Note: the PDK is modified. The flow below ran on IHP SG13G2 with a modified .lib file, in which the cells' delays, pin capacitances and power were randomly rescaled. The results are therefore not those of the original IHP SG13G2. The other PDK files (.lef, .gds, wire RC) are unchanged.

==> src/rtl/round_controller.sv <==
// Game round sequencer: ready countdown, play, serve delay, pause and game over,
// plus the round's M:SS BCD countdown driven by a frame-rate one-second tick.
module round_controller #(
   parameter int unsigned FRAMES_PER_SEC = 60,
   parameter int unsigned ROUND_MIN      = 2,
   parameter int unsigned READY_SECS     = 3,
   parameter int unsigned WIN_SCORE      = 7
) (
   input  logic            clk,
   input  logic            reset,
   input  logic            start_i,
   input  logic            pause_i,
   input  logic            point_i,
   input  logic [3:0]      score_l,
   input  logic [3:0]      score_r,
   output logic [2:0]      phase,
   output logic            play_en,
   output logic            serve_o,
   output logic            clear_scores,
   output logic [2:0][3:0] time_left,
   output logic [3:0]      ready_digit,
   output logic            game_over,
   output logic [1:0]      winner
);

   typedef enum logic [2:0] {
      IDLE       = 3'd0,
      READY      = 3'd1,
      PLAY       = 3'd2,
      SERVE_WAIT = 3'd3,
      PAUSED     = 3'd4,
      OVER       = 3'd5
   } state_t;

   localparam logic [7:0] LAST_FRAME = 8'(FRAMES_PER_SEC - 1);
   localparam logic [3:0] MIN_INIT   = 4'(ROUND_MIN);
   localparam logic [3:0] READY_INIT = 4'(READY_SECS);
   localparam logic [3:0] WIN        = 4'(WIN_SCORE);

   state_t          state;
   state_t          resume_state;
   logic [7:0]      frame_cnt;
   logic            counting;
   logic            tick;
   logic            clock_run;
   logic [2:0][3:0] time_dec;
   logic            time_zero;
   logic            score_end;
   logic [1:0]      win_code;

   assign phase = state;

   always_comb begin
      counting  = (state == READY) || (state == PLAY) || (state == SERVE_WAIT);
      tick      = counting && (frame_cnt == LAST_FRAME);
      clock_run = tick && ((state == PLAY) || (state == SERVE_WAIT));
      time_dec  = time_left;
      if (time_left[0] != 4'd0) begin
         time_dec[0] = time_left[0] - 4'd1;
      end else if (time_left[1] != 4'd0) begin
         time_dec[1] = time_left[1] - 4'd1;
         time_dec[0] = 4'd9;
      end else if (time_left[2] != 4'd0) begin
         time_dec[2] = time_left[2] - 4'd1;
         time_dec[1] = 4'd5;
         time_dec[0] = 4'd9;
      end
      time_zero = (time_dec == '0);
      score_end = (score_l >= WIN) || (score_r >= WIN);
      if (score_l > score_r)      win_code = 2'b01;
      else if (score_r > score_l) win_code = 2'b10;
      else                        win_code = 2'b11;
   end

   always_ff @(posedge clk) begin
      if (!reset) begin
         state        <= IDLE;
         resume_state <= PLAY;
         frame_cnt    <= '0;
         time_left    <= {MIN_INIT, 8'd0};
         ready_digit  <= '0;
         play_en      <= 1'b0;
         serve_o      <= 1'b0;
         clear_scores <= 1'b0;
         game_over    <= 1'b0;
         winner       <= '0;
      end else begin
         serve_o      <= 1'b0;
         clear_scores <= 1'b0;
         if (counting) frame_cnt <= tick ? '0 : frame_cnt + 8'd1;
         if (clock_run) time_left <= time_dec;

         // Later assignments below override the free-running defaults above.
         case (state)
            IDLE, OVER: begin
               if (start_i) begin
                  state        <= READY;
                  clear_scores <= 1'b1;
                  time_left    <= {MIN_INIT, 8'd0};
                  ready_digit  <= READY_INIT;
                  frame_cnt    <= '0;
                  game_over    <= 1'b0;
                  winner       <= '0;
                  play_en      <= 1'b0;
               end
            end
            READY: begin
               if (tick) begin
                  if (ready_digit == 4'd1) begin
                     state       <= PLAY;
                     ready_digit <= '0;
                     serve_o     <= 1'b1;
                     play_en     <= 1'b1;
                  end else begin
                     ready_digit <= ready_digit - 4'd1;
                  end
               end
            end
            PLAY, SERVE_WAIT: begin
               if (score_end || (tick && time_zero)) begin
                  state     <= OVER;
                  play_en   <= 1'b0;
                  game_over <= 1'b1;
                  winner    <= win_code;
               end else if (point_i) begin
                  state     <= SERVE_WAIT;
                  play_en   <= 1'b0;
                  frame_cnt <= '0;
               end else if ((state == SERVE_WAIT) && tick) begin
                  state   <= PLAY;
                  play_en <= 1'b1;
                  serve_o <= 1'b1;
               end else if (pause_i) begin
                  resume_state <= state;
                  state        <= PAUSED;
                  play_en      <= 1'b0;
               end
            end
            PAUSED: begin
               if (pause_i) begin
                  state   <= resume_state;
                  play_en <= (resume_state == PLAY);
               end
            end
            default: begin
               state   <= IDLE;
               play_en <= 1'b0;
            end
         endcase
      end
   end

endmodule

==> config.mk <==
export PLATFORM = ihp-sg13g2
export DESIGN_NAME = round_controller
export DESIGN_NICKNAME = d
export VERILOG_FILES = /design/src/rtl/round_controller.sv
export SDC_FILE = /design/constraint.sdc
export NUM_CORES = 1
export LEC_CHECK = 0
export BUFFER_PORTS_ARGS = -buffer_cell sg13g2_buf_4
export CAP_MARGIN = 30
export CORE_ASPECT_RATIO = 1.75
export CORE_MARGIN = 22
export CORE_UTILIZATION = 25
export DETAILED_ROUTE_END_ITERATION = 8
export GPL_TIMING_DRIVEN = 0
export LIB_FILES = /design/modified/sg13g2_stdcell_typ_1p20V_25C.lib
export PLACE_DENSITY = 0.5
export SKIP_CTS_REPAIR_TIMING = 1
export SLEW_MARGIN = 20
export SYNTH_ARGS = -nofsm -noshare
export SYNTH_HDL_FRONTEND = slang
export SYNTH_SLANG_ARGS = --single-unit
==> constraint.sdc <==
create_clock -name clk -period 4 [get_ports clk]
set_input_delay 0.8 -clock clk [delete_from_list [all_inputs] [get_ports clk]]
set_output_delay 0.8 -clock clk [all_outputs]
set_load 0.05 [all_outputs]
==> ihp-sg13g2_excerpts/config.mk <==
# Some lines of ihp-sg13g2/config.mk
# The design's config.mk overrides what is set with ?=.
export DONT_USE_CELLS += \
sg13g2_lgcp_1 \
sg13g2_sighold \
sg13g2_slgcp_1 \
sg13g2_dfrbp_2
export IO_PLACER_V ?= Metal2
export IO_PLACER_H ?= Metal3
export CORE_MARGIN ?= 17.5
export PLACE_DENSITY ?= 0.65
export MIN_ROUTING_LAYER    ?= Metal2
export MAX_ROUTING_LAYER    ?= Metal5
==> ihp-sg13g2_excerpts/tech.lef <==
# Some lines of ihp-sg13g2/lef/sg13g2_tech.lef
LAYER Metal1
  TYPE ROUTING ;
  DIRECTION HORIZONTAL ;
  PITCH 0.42 ;
  WIDTH 0.16 ;
END Metal1
LAYER Metal2
  TYPE ROUTING ;
  DIRECTION VERTICAL ;
  PITCH 0.48 ;
  WIDTH 0.20 ;
END Metal2
LAYER Metal3
  TYPE ROUTING ;
  DIRECTION HORIZONTAL ;
  PITCH 0.42 ;
  WIDTH 0.20 ;
END Metal3
LAYER Metal4
  TYPE ROUTING ;
  DIRECTION VERTICAL ;
  PITCH 0.48 ;
  WIDTH 0.20 ;
END Metal4
LAYER Metal5
  TYPE ROUTING ;
  DIRECTION HORIZONTAL ;
  PITCH 0.42 ;
  WIDTH 0.20 ;
END Metal5
# Some lines of ihp-sg13g2/lef/sg13g2_stdcell.lef
SITE CoreSite
  CLASS CORE ;
  SIZE 0.48 BY 3.78 ;
END CoreSite
==> ihp-sg13g2_excerpts/setRC.tcl <==
# Some lines of ihp-sg13g2/setRC.tcl
# kohm/um and pF/um, for estimates until the routed wires are extracted.
set_layer_rc -layer Metal2 -resistance 2.53519E-03 -capacitance 1.69121E-04
set_layer_rc -layer Metal3 -resistance 1.54329E-03 -capacitance 1.82832E-04
set_layer_rc -layer Metal4 -resistance 6.31424E-04 -capacitance 1.66454E-04
set_layer_rc -layer Metal5 -resistance 6.84051E-04 -capacitance 8.57431E-05
set_wire_rc -signal -resistance 2.07259E-03 -capacitance 1.73072E-04
set_wire_rc -clock -resistance 2.48603E-03 -capacitance 1.44812E-04
==> ihp-sg13g2_excerpts/modified/cells.lib <==
/* modified .lib (not the original values) */
/* An excerpt, not the whole library; the values are the modified ones that the flow read. It holds,
   for a selection of cell families, the type with the most total area after synthesis (run 1). Some
   cells of the worst setup path after layout (run 1) are included. Delay tables are given for some
   arcs of that path, cut to the rows and columns near its slews and loads. Of an arc's conditions,
   only those that set its delay on the path are kept. Further tables are examples, with their first
   few index points only. Everything else is left out. */
/* /design/modified/sg13g2_stdcell_typ_1p20V_25C.lib (modified) */
library (sg13g2_stdcell_typ_1p20V_25C) {
  delay_model : table_lookup;
  capacitive_load_unit (1,pf);
  leakage_power_unit : "1pW";
  time_unit : "1ns";
  voltage_unit : "1V";
  nom_voltage : 1.2;
  power_lut_template (POWER_7x7ds1) {
    variable_1 : input_transition_time;
    variable_2 : total_output_net_capacitance;
  }
  lu_table_template (TIMING_DELAY_7x7ds1) {
    variable_1 : input_net_transition;
    variable_2 : total_output_net_capacitance;
  }
  power_lut_template (passive_POWER_7x1ds1) {
    variable_1 : input_transition_time;
  }
  cell (sg13g2_a21oi_1) {
    area : 9.072;
    cell_leakage_power : 97.3055;
    pin (Y) {
      direction : "output";
      function : "!((A1*A2)+B1)";
      internal_power () {
        related_pin : "B1";
        rise_power (POWER_7x7ds1) {
          index_1 ("0.0186, 0.0966");
          index_2 ("0.001, 0.0234");
          values ( \
            "0.00154335, 0.00185128", \
            "0.00150244, 0.00168001" \
          );
        }
      }
    }
    pin (A1) {
      direction : "input";
      capacitance : 0.00295364;
    }
    pin (A2) {
      direction : "input";
      capacitance : 0.0029885;
    }
    pin (B1) {
      direction : "input";
      capacitance : 0.00282072;
    }
  }
  cell (sg13g2_a221oi_1) {
    area : 14.5152;
    pin (Y) {
      direction : "output";
      function : "!((A1*A2)+(B1*B2)+C1)";
      timing () {
        related_pin : "A2";
        timing_sense : negative_unate;
        timing_type : combinational;
        when : "(A1 * B1 * !B2 * !C1)";
        cell_rise (TIMING_DELAY_7x7ds1) {
          index_1 ("0.0966, 0.174, 0.3294");
          index_2 ("0.001, 0.0234");
          values ( \
            "0.205465, 0.482728", \
            "0.233841, 0.515046", \
            "0.276313, 0.573444" \
          );
        }
      }
    }
    pin (A1) {
      direction : "input";
      capacitance : 0.00290722;
    }
    pin (A2) {
      direction : "input";
      capacitance : 0.00294242;
    }
    pin (B1) {
      direction : "input";
      capacitance : 0.00286604;
    }
    pin (B2) {
      direction : "input";
      capacitance : 0.00296018;
    }
    pin (C1) {
      direction : "input";
      capacitance : 0.00279878;
    }
  }
  cell (sg13g2_and2_1) {
    area : 9.072;
    cell_leakage_power : 110.088;
    pin (X) {
      direction : "output";
      function : "(A*B)";
      timing () {
        related_pin : "A";
        timing_sense : positive_unate;
        timing_type : combinational;
        cell_rise (TIMING_DELAY_7x7ds1) {
          index_1 ("0.0186, 0.0966");
          index_2 ("0.001, 0.0234, 0.039");
          values ( \
            "0.131932, 0.268813, 0.355782", \
            "0.19599, 0.334808, 0.421625" \
          );
        }
      }
    }
    pin (A) {
      direction : "input";
      capacitance : 0.00259341;
    }
    pin (B) {
      direction : "input";
      capacitance : 0.00258684;
    }
  }
  cell (sg13g2_buf_1) {
    area : 7.2576;
    cell_leakage_power : 45.23;
    pin (X) {
      direction : "output";
      function : "A";
    }
    pin (A) {
      direction : "input";
      capacitance : 0.00244446;
    }
  }
  cell (sg13g2_buf_2) {
    area : 9.072;
    pin (X) {
      direction : "output";
      function : "A";
      timing () {
        related_pin : "A";
        timing_sense : positive_unate;
        timing_type : combinational;
        cell_rise (TIMING_DELAY_7x7ds1) {
          index_1 ("0.0186, 0.0966, 0.174");
          index_2 ("0.001, 0.0468, 0.078");
          values ( \
            "0.0717674, 0.161539, 0.217558", \
            "0.119691, 0.210845, 0.266803", \
            "0.150698, 0.243749, 0.299793" \
          );
        }
      }
    }
    pin (A) {
      direction : "input";
      capacitance : 0.0028288;
    }
  }
  cell (sg13g2_dfrbpq_1) {
    area : 48.9888;
    cell_leakage_power : 403.308;
    pin (Q) {
      direction : "output";
      function : "IQ";
      timing () {
        related_pin : "CLK";
        timing_sense : non_unate;
        timing_type : rising_edge;
        cell_rise (TIMING_DELAY_7x7ds1) {
          index_1 ("0.0186, 0.0966");
          index_2 ("0.001, 0.0234, 0.039");
          values ( \
            "0.317313, 0.449759, 0.53769", \
            "0.393582, 0.527195, 0.615362" \
          );
        }
      }
    }
    pin (CLK) {
      direction : "input";
      capacitance : 0.0026035;
      internal_power () {
        rise_power (passive_POWER_7x1ds1) {
          index_1 ("0.0186, 0.0966, 0.174");
          values ( \
            "0.00850604, 0.00820859, 0.00822891" \
          );
        }
      }
    }
    pin (D) {
      direction : "input";
      capacitance : 0.00133444;
    }
    pin (RESET_B) {
      direction : "input";
      capacitance : 0.00478146;
    }
    ff (IQ,IQN) {
      clear : "RESET_B'";
      clocked_on : "CLK";
      next_state : "D";
    }
  }
  cell (sg13g2_inv_1) {
    area : 5.4432;
    cell_leakage_power : 42.2121;
    pin (Y) {
      direction : "output";
      function : "!(A)";
      timing () {
        related_pin : "A";
        timing_sense : negative_unate;
        timing_type : combinational;
        cell_rise (TIMING_DELAY_7x7ds1) {
          index_1 ("0.0186, 0.0966");
          index_2 ("0.001, 0.0234");
          values ( \
            "0.0242663, 0.100178", \
            "0.0470034, 0.150307" \
          );
        }
      }
    }
    pin (A) {
      direction : "input";
      capacitance : 0.00341227;
    }
  }
  cell (sg13g2_mux2_1) {
    area : 18.144;
    cell_leakage_power : 108.389;
    pin (X) {
      direction : "output";
      function : "(!S*A0)+(S*A1)";
      timing () {
        related_pin : "A0";
        timing_sense : positive_unate;
        timing_type : combinational;
        cell_rise (TIMING_DELAY_7x7ds1) {
          index_1 ("0.0186, 0.0966, 0.174");
          index_2 ("0.001, 0.0234, 0.039");
          values ( \
            "0.134529, 0.254782, 0.330369", \
            "0.195002, 0.315822, 0.391573", \
            "0.236154, 0.358494, 0.434489" \
          );
        }
      }
      internal_power () {
        related_pin : "S";
        rise_power (POWER_7x7ds1) {
          index_1 ("0.0186, 0.0966");
          index_2 ("0.001, 0.0234, 0.039");
          values ( \
            "0.00889523, 0.00926822, 0.00929517", \
            "0.00880572, 0.0091598, 0.00921703" \
          );
        }
      }
    }
    pin (A0) {
      direction : "input";
      capacitance : 0.00272494;
    }
    pin (A1) {
      direction : "input";
      capacitance : 0.00282692;
    }
    pin (S) {
      direction : "input";
      capacitance : 0.0049493;
    }
  }
  cell (sg13g2_nand2_1) {
    area : 7.2576;
    cell_leakage_power : 68.2463;
    pin (Y) {
      direction : "output";
      function : "!(A*B)";
    }
    pin (A) {
      direction : "input";
      capacitance : 0.00337654;
    }
    pin (B) {
      direction : "input";
      capacitance : 0.0034844;
    }
  }
  cell (sg13g2_nand3_1) {
    area : 9.072;
    pin (Y) {
      direction : "output";
      function : "!(A*B*C)";
      timing () {
        related_pin : "C";
        timing_sense : negative_unate;
        timing_type : combinational;
        cell_rise (TIMING_DELAY_7x7ds1) {
          index_1 ("0.174, 0.3294, 0.6408");
          index_2 ("0.001, 0.0234");
          values ( \
            "0.15301, 0.338132", \
            "0.198126, 0.446978", \
            "0.256279, 0.606566" \
          );
        }
      }
    }
    pin (A) {
      direction : "input";
      capacitance : 0.00336933;
    }
    pin (B) {
      direction : "input";
      capacitance : 0.0035211;
    }
    pin (C) {
      direction : "input";
      capacitance : 0.00348563;
    }
  }
  cell (sg13g2_nor2_1) {
    area : 7.2576;
    cell_leakage_power : 36.4863;
    pin (Y) {
      direction : "output";
      function : "!(A+B)";
      timing () {
        related_pin : "A";
        timing_sense : negative_unate;
        timing_type : combinational;
        cell_fall (TIMING_DELAY_7x7ds1) {
          index_1 ("0.174, 0.3294");
          index_2 ("0.001, 0.0234, 0.039");
          values ( \
            "0.130365, 0.310944, 0.39602", \
            "0.169914, 0.415618, 0.523953" \
          );
        }
      }
    }
    pin (A) {
      direction : "input";
      capacitance : 0.00276702;
    }
    pin (B) {
      direction : "input";
      capacitance : 0.00265634;
    }
  }
  cell (sg13g2_o21ai_1) {
    area : 9.072;
    cell_leakage_power : 62.0536;
    pin (Y) {
      direction : "output";
      function : "!((A1+A2)*B1)";
      timing () {
        related_pin : "B1";
        timing_sense : negative_unate;
        timing_type : combinational;
        when : "(!A1 * A2)";
        cell_fall (TIMING_DELAY_7x7ds1) {
          index_1 ("0.174, 0.3294");
          index_2 ("0.001, 0.0234, 0.039");
          values ( \
            "0.101018, 0.321826, 0.434669", \
            "0.123895, 0.406144, 0.538285" \
          );
        }
      }
    }
    pin (A1) {
      direction : "input";
      capacitance : 0.00320297;
    }
    pin (A2) {
      direction : "input";
      capacitance : 0.00317357;
    }
    pin (B1) {
      direction : "input";
      capacitance : 0.00304915;
    }
  }
  cell (sg13g2_or4_1) {
    area : 14.5152;
    cell_leakage_power : 68.26;
    pin (X) {
      direction : "output";
      function : "(A+B+C+D)";
      timing () {
        related_pin : "A";
        timing_sense : positive_unate;
        timing_type : combinational;
        cell_rise (TIMING_DELAY_7x7ds1) {
          index_1 ("0.0186, 0.0966, 0.174");
          index_2 ("0.001, 0.0234");
          values ( \
            "0.091868, 0.18658", \
            "0.150457, 0.24496", \
            "0.190943, 0.287126" \
          );
        }
      }
    }
    pin (A) {
      direction : "input";
      capacitance : 0.00219967;
    }
    pin (B) {
      direction : "input";
      capacitance : 0.00212258;
    }
    pin (C) {
      direction : "input";
      capacitance : 0.00209473;
    }
    pin (D) {
      direction : "input";
      capacitance : 0.00202495;
    }
  }
  cell (sg13g2_tiehi) {
    area : 7.2576;
    cell_leakage_power : 33.0977;
    pin (L_HI) {
      direction : "output";
      function : "1";
    }
  }
  cell (sg13g2_xor2_1) {
    area : 14.5152;
    cell_leakage_power : 116.435;
    pin (X) {
      direction : "output";
      function : "(A^B)";
      timing () {
        related_pin : "A";
        timing_sense : non_unate;
        timing_type : combinational;
        cell_rise (TIMING_DELAY_7x7ds1) {
          index_1 ("0.0186, 0.0966, 0.174");
          index_2 ("0.001, 0.0234");
          values ( \
            "0.0698842, 0.226894", \
            "0.103934, 0.266283", \
            "0.124771, 0.29944" \
          );
        }
      }
    }
    pin (A) {
      direction : "input";
      capacitance : 0.00758376;
    }
    pin (B) {
      direction : "input";
      capacitance : 0.00677901;
    }
  }
}
The following results are with the modified .lib, not the original.
Cells and area after synthesis (run 1), for the excerpt's cell types:

Cells by type
* dfrbpq_1: count 36, area 1763.6 µm²
* a21oi_1: count 21, area 190.5 µm²
* mux2_1: count 10, area 181.4 µm²
* nor2_1: count 24, area 174.2 µm²
* o21ai_1: count 19, area 172.4 µm²
* nand2_1: count 21, area 152.4 µm²
* nand3_1: count 15, area 136.1 µm²
* and2_1: count 13, area 117.9 µm²
* a221oi_1: count 7, area 101.6 µm²
* inv_1: count 18, area 98.0 µm²
* or4_1: count 4, area 58.1 µm²
* xor2_1: count 4, area 58.1 µm²
* buf_1: count 5, area 36.3 µm²
* buf_2: count 1, area 9.1 µm²
* tiehi: count 1, area 7.3 µm²
* other types (18): count 74, area 872.6 µm²
* all cells: count 273, area 4129.5 µm²

Cell delays on the worst setup path of the routed design (run 1):

Loads are pin plus wire capacitance. Wire resistance can move a delay away from a plain table lookup.

* path type: register to register
* clock arrival at the launching flip-flop: 0.2326 ns

Arc by arc
* dfrbpq_1: pins CLK -> Q, edge in and out rise -> rise, input wire delay 0.0000 ns, input slew 0.0336 ns, output load 0.0089 pF, cell delay 0.3786 ns, output arrival 0.6112 ns
* buf_2: pins A -> X, edge in and out rise -> rise, input wire delay 0.0001 ns, input slew 0.0929 ns, output load 0.0185 pF, cell delay 0.1521 ns, output arrival 0.7633 ns
* buf_1: pins A -> X, edge in and out rise -> rise, input wire delay 0.0002 ns, input slew 0.0636 ns, output load 0.0372 pF, cell delay 0.2220 ns, output arrival 0.9856 ns
* nor2_1: pins A -> Y, edge in and out rise -> fall, input wire delay 0.0003 ns, input slew 0.2010 ns, output load 0.0178 pF, cell delay 0.2806 ns, output arrival 1.2665 ns
* nor3_2: pins B -> Y, edge in and out fall -> rise, input wire delay 0.0003 ns, input slew 0.2084 ns, output load 0.0257 pF, cell delay 0.4520 ns, output arrival 1.7188 ns
* buf_1: pins A -> X, edge in and out rise -> rise, input wire delay 0.0004 ns, input slew 0.3982 ns, output load 0.0146 pF, cell delay 0.2368 ns, output arrival 1.9560 ns
* buf_1: pins A -> X, edge in and out rise -> rise, input wire delay 0.0000 ns, input slew 0.0960 ns, output load 0.0446 pF, cell delay 0.2663 ns, output arrival 2.2223 ns
* nand4_1: pins B -> Y, edge in and out rise -> fall, input wire delay 0.0003 ns, input slew 0.2385 ns, output load 0.0070 pF, cell delay 0.3524 ns, output arrival 2.5750 ns
* nand3_1: pins C -> Y, edge in and out fall -> rise, input wire delay 0.0001 ns, input slew 0.2925 ns, output load 0.0140 pF, cell delay 0.3235 ns, output arrival 2.8986 ns
* o21ai_1: pins B1 -> Y, edge in and out rise -> fall, input wire delay 0.0001 ns, input slew 0.2402 ns, output load 0.0215 pF, cell delay 0.3371 ns, output arrival 3.2358 ns
* a221oi_1: pins A2 -> Y, edge in and out fall -> rise, input wire delay 0.0001 ns, input slew 0.2752 ns, output load 0.0042 pF, cell delay 0.3028 ns, output arrival 3.5388 ns

* arrival time: 3.5388 ns
* required time: 3.8997 ns
* setup slack: 0.3609 ns

The following results are with the modified .lib, not the original.
==> results of run 1 <==
## layout by cell type (no fill, tap or decap), types with 7 or more instances in the layout
cell type | Yosys | layout
nand3b_1 | 9 | 9
a21oi_1 | 21 | 21
buf_1 | 5 | 23
and2_1 | 13 | 13
nand2_1 | 21 | 21
o21ai_1 | 19 | 19
nand3_1 | 15 | 15
nor3_1 | 13 | 12
nand4_1 | 9 | 9
mux2_1 | 10 | 10
buf_4 | 0 | 36
dfrbpq_1 | 36 | 36
nor2_1 | 24 | 23
buf_8 | 1 | 10
inv_1 | 18 | 18
tiehi | 1 | 36
buf_2 | 1 | 8
a221oi_1 | 7 | 7
nand2b_1 | 10 | 10
## flip-flops by register name (all words and copies together) (netlist names)
register and count:
resume_state 3, phase 3, time_left 12, winner 2, serve_o 1, frame_cnt 8
play_en 1, game_over 1, clear_scores 1, ready_digit 4
## power groups by stage
stage	Sequential (mW)	Combinational [mW]	Clock, mW
2_1_floorplan	0.419	0.0664	0
3_3_place_gp	0.402	0.131	0
3_5_place_dp	0.401	0.135	0
4_1_cts	0.396	0.136	0.309
5_1_grt	0.397	0.148	0.320
6_report	0.396	0.136	0.299
## area by class of cell
| type | instances | area [um^2] | area share |
|---|---|---|---|
| inverters | 18 | 98.0 | 0.0184 |
| multi-input cells | 211 | 2200 | 0.414 |
| flip-flops and latches | 36 | 1760 | 0.331 |
| repair buffers | 57 | 680 | 0.128 |
| tie cells | 36 | 261 | 0.0491 |
| plain buffers | 7 | 68.9 | 0.0130 |
| clock buffers | 13 | 249 | 0.0467 |
## stage by stage
step	TNS, ns	hold WS (ns)	setup slack, ns	util
global placement	-0.414	0.607	-0.231	0.304
finish	0	0.618	0.361	0.330
detailed placement	0	0.618	0.0442	0.309
floorplan	0	0.565	0.615	-
global route	0	0.671	0.0119	0.330
CTS	0	0.637	0.00220	0.325
## path summary, 6_finish.rpt
path	slack [ns]	cells after the start	to
max reg2reg	0.36	10	play_en
max	0.36	10	play_en
min reg2reg	0.62	2	game_over
min	0.62	2	game_over
## cell families (layout without fill, tap and decap cells)
group,Yosys count,after routing
AND/OR/NAND/NOR,141,141
AO/OA/AOI/OAI,54,54
flip-flops,36,36
buffers and inverters,25,95
multiplexers,10,10
XOR/XNOR,6,6
other,1,36
## critical path: stages (launching register included)
cell	delay, ns
dfrbpq_1	0.38
buf_2	0.15
buf_1	0.22
nor2_1	0.28
nor3_2	0.45
buf_1	0.24
buf_1	0.27
nand4_1	0.35
nand3_1	0.32
o21ai_1	0.34
a221oi_1	0.30
## per-layer routing
| layer | vias up | global-route usage | part of all wire |
|---|---|---|---|
| Metal1 | 1185 | - | - |
| Metal2 | 973 | 0.120 | 0.57 |
| Metal3 | 43 | 0.0633 | 0.40 |
| Metal4 | 3 | 0.000934 | 0.033 |
| Metal5 | - | 0 | 0.00086 |
==> results.json, run 1 <==
{
  "port_buffers": 36,
  "grt_pass1_vias": 2230,
  "cts-buffers-inserted": 9,
  "start_kind": "flip-flop",
  "drv_fanout": 0,
  "final_cells": 378,
  "tap_cells": 0,
  "wl_per_cell_um": 24.7,
  "wl_metal4_um": 310,
  "vdd_ir_drop_max_v": 0.00112,
  "fmax_mhz": 275,
  "maxSlewViolCount": 0,
  "yosys-top-cells-area": "dfrbpq_1 43%, a21oi_1 4.6%, mux2_1 4.4%, nor2_1 4.2%, o21ai_1 4.2%",
  "fin_crit_sh": 0.910,
  "hp-start": "game_over",
  "synthMuxAreaShare": 0.0439,
  "synth_area_mm2": 0.00413,
  "dp.cells": 355,
  "core_region_area_mm2": 0.0161,
  "clk_latency_ns": 0.24,
  "diodes": 0,
  "syn2layout_area_growth_pct": 28.9,
  "finalCriticalPeriod_ns": 3.64,
  "grt_usage": 0.0444,
  "ioPinCount": 38,
  "clock_skew_ns": 0.00541,
  "drc": 0,
  "die-area_mm2": 0.0302,
  "synth.distinct_cells": 33,
  "cts.reportedPaths.clkPinSlew_ns": 0.03,
  "via_per_inst": 5.83,
  "synth.most_common_cell": "dfrbpq_1",
  "synthSimpleGateAreaFrac": 0.333,
  "synth_seq_cells": 36,
  "clkPwrFrac": 0.360,
  "rows": 44,
  "syn-instance-count": 273,
  "dr.first_iter.drc_count": 129,
  "yosysWarningCount": 1,
  "max_cap_viol_count": 0,
  "synth_xor_area_frac": 0.0211,
  "rsz0062_at_grt": "false",
  "overflow": 0,
  "p_total_mw": 0.831,
  "design_area_mm2": 0.00532,
  "avgSynthCellArea_um2": 15.1,
  "cp.required_ns": 3.90,
  "synth_top_area_frac": 0.427,
  "gp_congestion": 0.491,
  "critPathMaxFanout": 8,
  "r2r-start": "phase[0]",
  "drive_gt1_frac": 0.169,
  "setup_viol": 0,
  "synth_common_cells": "36 x dfrbpq_1, 24 x nor2_1, 21 x a21oi_1, 21 x nand2_1, 19 x o21ai_1",
  "die_w_um": 141,
  "cts.sinks": 36,
  "nets": 389,
  "grt_pass1_wl_um": 14700,
  "p_per_area_mw_per_mm2": 156,
  "start_util": 0.256,
  "hp-class": "flip-flop to flip-flop",
  "ys_seq_area_frac": 0.427,
  "worst_setup_path_end_kind": "flip-flop",
  "vias": 2204,
  "finalWirelength_um": 9350,
  "die_h_um": 214,
  "worst_pin_slew_ns": 0.775,
  "clock_path_buffers": 2,
  "dpl.hpwl_um": 7440,
  "fillers": 1119,
  "intPower_mw": 0.633,
  "grt_max_degree": 9,
  "root_buffer": "buf_8",
  "status": "finished clean",
  "ant_nets": 0,
  "htreeDepth": 3,
  "p_sw_frac": 0.238,
  "synth_comb_area_leader": "simple AND/OR/NAND/NOR gates",
  "p_sw_mw": 0.198,
  "relSlewSlack": 0.691,
  "critical_path.startpoint": "phase[0]",
  "synth_flop_cell": "dfrbpq_1",
  "dr.pass1.iters": 4,
  "pwr-share-comb": 0.163,
  "dpl_cell_area_mm2": 0.00499,
  "cts_tree": "built",
  "routedLengthmetal2_um": 5320,
  "synth_top_area_cell": "dfrbpq_1",
  "critPathArrivalTime_ns": 3.54,
  "cellLeakagePower_nw": 395,
  "criticalPathCategory": "flip-flop to flip-flop",
  "synth_compound_area_frac": 0.133,
  "p_seq_frac": 0.476,
  "grt_antenna_before_repair": 0,
  "wl_metal3_um": 3710,
  "hold_viol_final": 0
}
Power figures use the tool's default switching activity.
==> inputs of run 2 (changes only) <==
PLACE_DENSITY = default   (was 0.5)
The following results are with the modified .lib, not the original.
==> results.json, run 2 (same netlist as run 1, synthesis figures left out) <==
{
  "port_buffers": 36,
  "vias": 2256,
  "worst_pin_slew_ns": 0.993,
  "dpl.hpwl_um": 7340,
  "maxSlewViolCount": 0,
  "diodes": 0,
  "largest_reg_flops": 12,
  "clock_path_buffers": 2,
  "worst_r2r_endpoint": "time_left[10]",
  "routedLengthmetal2_um": 5010,
  "fmax_mhz": 263,
  "ant_nets": 0,
  "critical_path.startpoint": "phase[0]",
  "hold_viol_final": 0,
  "crit_end": "time_left[10]",
  "grt_pass1_vias": 2159,
  "cts.sinks": 36,
  "holdWs_ns": 0.573,
  "htreeDepth": 3,
  "nets": 383,
  "regArea_mm2": 0.00176,
  "topRoutingLayerUsed": "Metal5",
  "grt_pass1_wl_um": 14300,
  "grt_max_degree": 9,
  "setup_viol": 0,
  "mostFrequentLayoutCells": "36 x dfrbpq_1, 36 x tiehi, 36 x buf_4",
  "cts_tree": "built",
  "dp.cells": 355,
  "core_region_area_mm2": 0.0161,
  "cp.required_ns": 3.96,
  "fin_util": 0.327,
  "dpl_cell_area_mm2": 0.00499,
  "hp-class": "flip-flop to flip-flop",
  "r2r-start": "phase[0]",
  "multi_input_area_mm2": 0.00220,
  "drive_gt1_frac": 0.164,
  "start_util": 0.256,
  "wl_metal3_um": 3570,
  "vdd_ir_drop_max_v": 0.00209,
  "die_h_um": 214,
  "design_area_mm2": 0.00527,
  "dr.pass1.iters": 4,
  "reg2reg_depth": 10,
  "tap_cells": 0,
  "p_per_area_mw_per_mm2": 157,
  "gp_congestion": 0.498,
  "root_buffer": "buf_8",
  "cts.reportedPaths.clkPinSlew_ns": 0.03,
  "r2r_slack_ns": 0.19,
  "dr.first_iter.drc_count": 135,
  "relSlewSlack": 0.604,
  "grt_antenna_before_repair": 0,
  "finalCriticalPeriod_ns": 3.81,
  "ioPinCount": 38,
  "max_cap_viol_count": 0,
  "wl_per_cell_um": 24.6,
  "critPathMaxFanout": 8,
  "clk_latency_ns": 0.23,
  "drv_fanout": 0,
  "rows": 44,
  "die_w_um": 141,
  "top_regs": "time_left x12, frame_cnt x8, ready_digit x4",
  "drc": 0,
  "start_kind": "flip-flop",
  "syn2layout_area_growth_pct": 27.7,
  "wl_metal4_um": 527,
  "final_cells": 372,
  "grt_usage": 0.0435,
  "critPathArrivalTime_ns": 3.76,
  "worst_setup_path_end_kind": "flip-flop",
  "via_per_inst": 6.06,
  "fin_crit_sh": 0.952,
  "overflow": 0,
  "cts-buffers-inserted": 9,
  "rsz0062_at_grt": "true",
  "fillers": 1091,
  "criticalPathCategory": "flip-flop to flip-flop",
  "clock_skew_ns": 0.00328,
  "die-area_mm2": 0.0302,
  "status": "finished clean",
  "finalWirelength_um": 9130,
  "regMostFlops": "time_left",
  "cellLeakagePower_nw": 401
}
-- run 2: cell types whose count changed in the layout (fill, tap and decap cells not counted) --
cell,before,now
buf_1,23,19
nor2_1,23,24
nor2_2,2,1
buf_2,8,6
-- run 2: final cells by class --
class,count,share of cell area
inverters,18,0.0186
multi-input cells,211,0.417
tie cells,36,0.0496
plain buffers,7,0.0131
clock buffers,13,0.0471
repair buffers,51,0.120
flip-flops and latches,36,0.334
-- run 2: per-layer routing --
layer	GRT usage	vias up
Metal3	0.0589	83
Metal2	0.123	999
Metal1	-	1172
Metal5	0	-
Metal4	0	2
-- run 2: critical path, stage by stage (launching register included) --
cell and delay [ns]:
dfrbpq_1 0.38, buf_2 0.15, buf_1 0.23, nor2_1 0.25
nor3_2 0.39, buf_1 0.23, buf_1 0.27, nand4_1 0.71
nor3_2 0.46, nand3_1 0.31, a21oi_1 0.15
-- run 2: worst min path at each step --
stage | slack [ns] | to | start | cells after the start
2_1_floorplan | 0.56 | resume_state[0] | resume_state[0] | 2
3_3_place_gp | 0.56 | game_over | game_over | 2
3_5_place_dp | 0.57 | game_over | game_over | 2
4_1_cts | 0.59 | game_over | game_over | 2
5_1_grt | 0.62 | game_over | game_over | 2
6_report | 0.57 | game_over | game_over | 2
-- run 2: power breakdown --
group	total [mW]	switching, mW	internal [mW]
Clock	0.294	0.0982	0.196
Combinational	0.135	0.0859	0.0490
Sequential	0.396	0.00770	0.388
Total	0.825	0.192	0.633
-- run 2: metrics by stage --
stage	total power [mW]	setup TNS (ns)	setup WS, ns
after floorplan	0.485	0	0.615
after global placement	0.529	-0.107	-0.107
after detailed placement	0.535	-0.0466	-0.0466
after CTS	0.834	-0.0226	-0.0226
after global routing	0.864	-0.104	-0.104
final	0.825	0	0.194
==> inputs of run 3 (changes only) <==
CELL_PAD_IN_SITES_DETAIL_PLACEMENT = 1   (was default)
CELL_PAD_IN_SITES_GLOBAL_PLACEMENT = 1   (was default)
PLACE_DENSITY_LB_ADDON = 0.1   (was default)
The following results are with the modified .lib, not the original.
==> results.json, run 3 (same netlist as run 1, synthesis figures left out) <==
{
  "status": "finished clean",
  "top_usage_layer": "Metal2",
  "rows": 44,
  "crit_chain": "buf_2, buf_1, nor2_1, nor3_2, buf_1, buf_1, nand4_1, nor3_2, nand3_1, a21oi_1",
  "die_h_um": 214,
  "finalCriticalPeriod_ns": 3.83,
  "clock_path_buffers": 2,
  "grtUsagemetal3": 0.0670,
  "grt_antenna_before_repair": 0,
  "dp.cells": 355,
  "r2r-start": "phase[0]",
  "via_per_inst": 5.99,
  "grt_pass1_vias": 2332,
  "fmax_mhz": 261,
  "hold_viol_final": 0,
  "htreeDepth": 3,
  "hold_end": "game_over",
  "ioPinCount": 38,
  "holdPathStages": 2,
  "r2r_slack_ns": 0.17,
  "worst_r2r_endpoint": "time_left[10]",
  "final_cells": 375,
  "overflow": 0,
  "clock_skew_ns": 0.00299,
  "fillers": 1194,
  "metal2_usage": 0.142,
  "diodes": 0,
  "core_region_area_mm2": 0.0161,
  "max_cap_viol_count": 0,
  "p_per_area_mw_per_mm2": 158,
  "reg2reg_depth": 10,
  "wl_per_cell_um": 27.8,
  "cp_slowest_cell": "nand4_1",
  "cts.reportedPaths.clkPinSlew_ns": 0.04,
  "start_kind": "flip-flop",
  "die_w_um": 141,
  "drive_gt1_frac": 0.171,
  "design_area_mm2": 0.00531,
  "vdd_ir_drop_max_v": 0.00154,
  "worst_setup_path_end_kind": "flip-flop",
  "syn2layout_area_growth_pct": 28.5,
  "dpl_cell_area_mm2": 0.00499,
  "mostFrequentLayoutCells": "37 x buf_4, 36 x dfrbpq_1, 36 x tiehi",
  "largest_reg_flops": 12,
  "critPathMaxFanout": 8,
  "cts-buffers-inserted": 9,
  "tap_cells": 0,
  "clk_latency_ns": 0.24,
  "finalWirelength_um": 10400,
  "regMostFlops": "time_left",
  "maxSlewViolCount": 0,
  "top_regs": "time_left x12, frame_cnt x8, ready_digit x4",
  "grt_pass1_wl_um": 16200,
  "port_buffers": 36,
  "cts.sinks": 36,
  "globalRoutemetal4Util": 0.00109,
  "criticalPathCategory": "flip-flop to flip-flop",
  "hp-class": "flip-flop to flip-flop",
  "cpMostUsedCell": "buf_1",
  "mostFrequentLayoutCell": "buf_4",
  "dr.pass1.iters": 4,
  "ant_nets": 0,
  "drv_fanout": 0,
  "rsz0062_at_grt": "true",
  "vias": 2246,
  "worst_pin_slew_ns": 0.850,
  "hp-start": "game_over",
  "setup_viol": 0,
  "grt_max_degree": 9,
  "dr.first_iter.drc_count": 125,
  "relSlewSlack": 0.661,
  "nets": 386,
  "slowest_delay_ns": 0.64,
  "dpl.hpwl_um": 8220,
  "root_buffer": "buf_8",
  "die-area_mm2": 0.0302,
  "drc": 0,
  "start_util": 0.256,
  "gp_congestion": 0.493,
  "critPathArrivalTime_ns": 3.79,
  "cellLeakagePower_nw": 382,
  "fin_crit_sh": 0.957,
  "cts_tree": "built",
  "grt_usage": 0.0501,
  "cp.required_ns": 3.96
}
[run 3: stage by stage]
step                utilization  worst slack [ns]  hold WS [ns]  TNS, ns  power [mW]
finish                    0.329             0.172         0.582        0       0.840
global route              0.329            -0.170         0.604   -0.170       0.884
CTS                       0.325            -0.113         0.588   -0.113       0.851
detailed placement        0.309           -0.0633         0.567  -0.0633       0.540
global placement          0.304            -0.278         0.562   -0.350       0.536
floorplan                     -             0.615         0.565        0       0.485
[run 3: layout make-up]
cell class                      instances  area, um^2  share of cell area
Timing Repair Buffer                   54         664               0.125
Buffer                                  7        68.9              0.0130
Sequential cell                        36        1760               0.332
Clock buffer                           13         249              0.0468
Tie cell                               36         261              0.0492
Inverter                               18        98.0              0.0185
Multi-Input combinational cell        211        2200               0.415
[run 3: how the worst max path moves through the flow]
stage	endpoint	start
floorplan	resume_state[2]	time_left[0]
global placement	play_en	frame_cnt[4]
detailed placement	time_left[10]	phase[0]
CTS	time_left[10]	phase[0]
global route	time_left[10]	phase[0]
finish	time_left[10]	phase[0]
[run 3: power by group]
part           switching, mW  internal (mW)
registers            0.00821          0.388
clock network          0.108          0.196
logic                 0.0888         0.0506
[run 3: worst max-delay path, delay by kind of cell, from the launching register on]
kind	cells	cell delay (ns)
simple gates	5	2.06
buf+inv	4	0.93
flops	1	0.40
compound gates	1	0.15
[run 3: metal layers]
layer,wire [um],share of wire
Metal5,0,0
Metal4,257,0.025
Metal3,4010,0.38
Metal2,6160,0.59
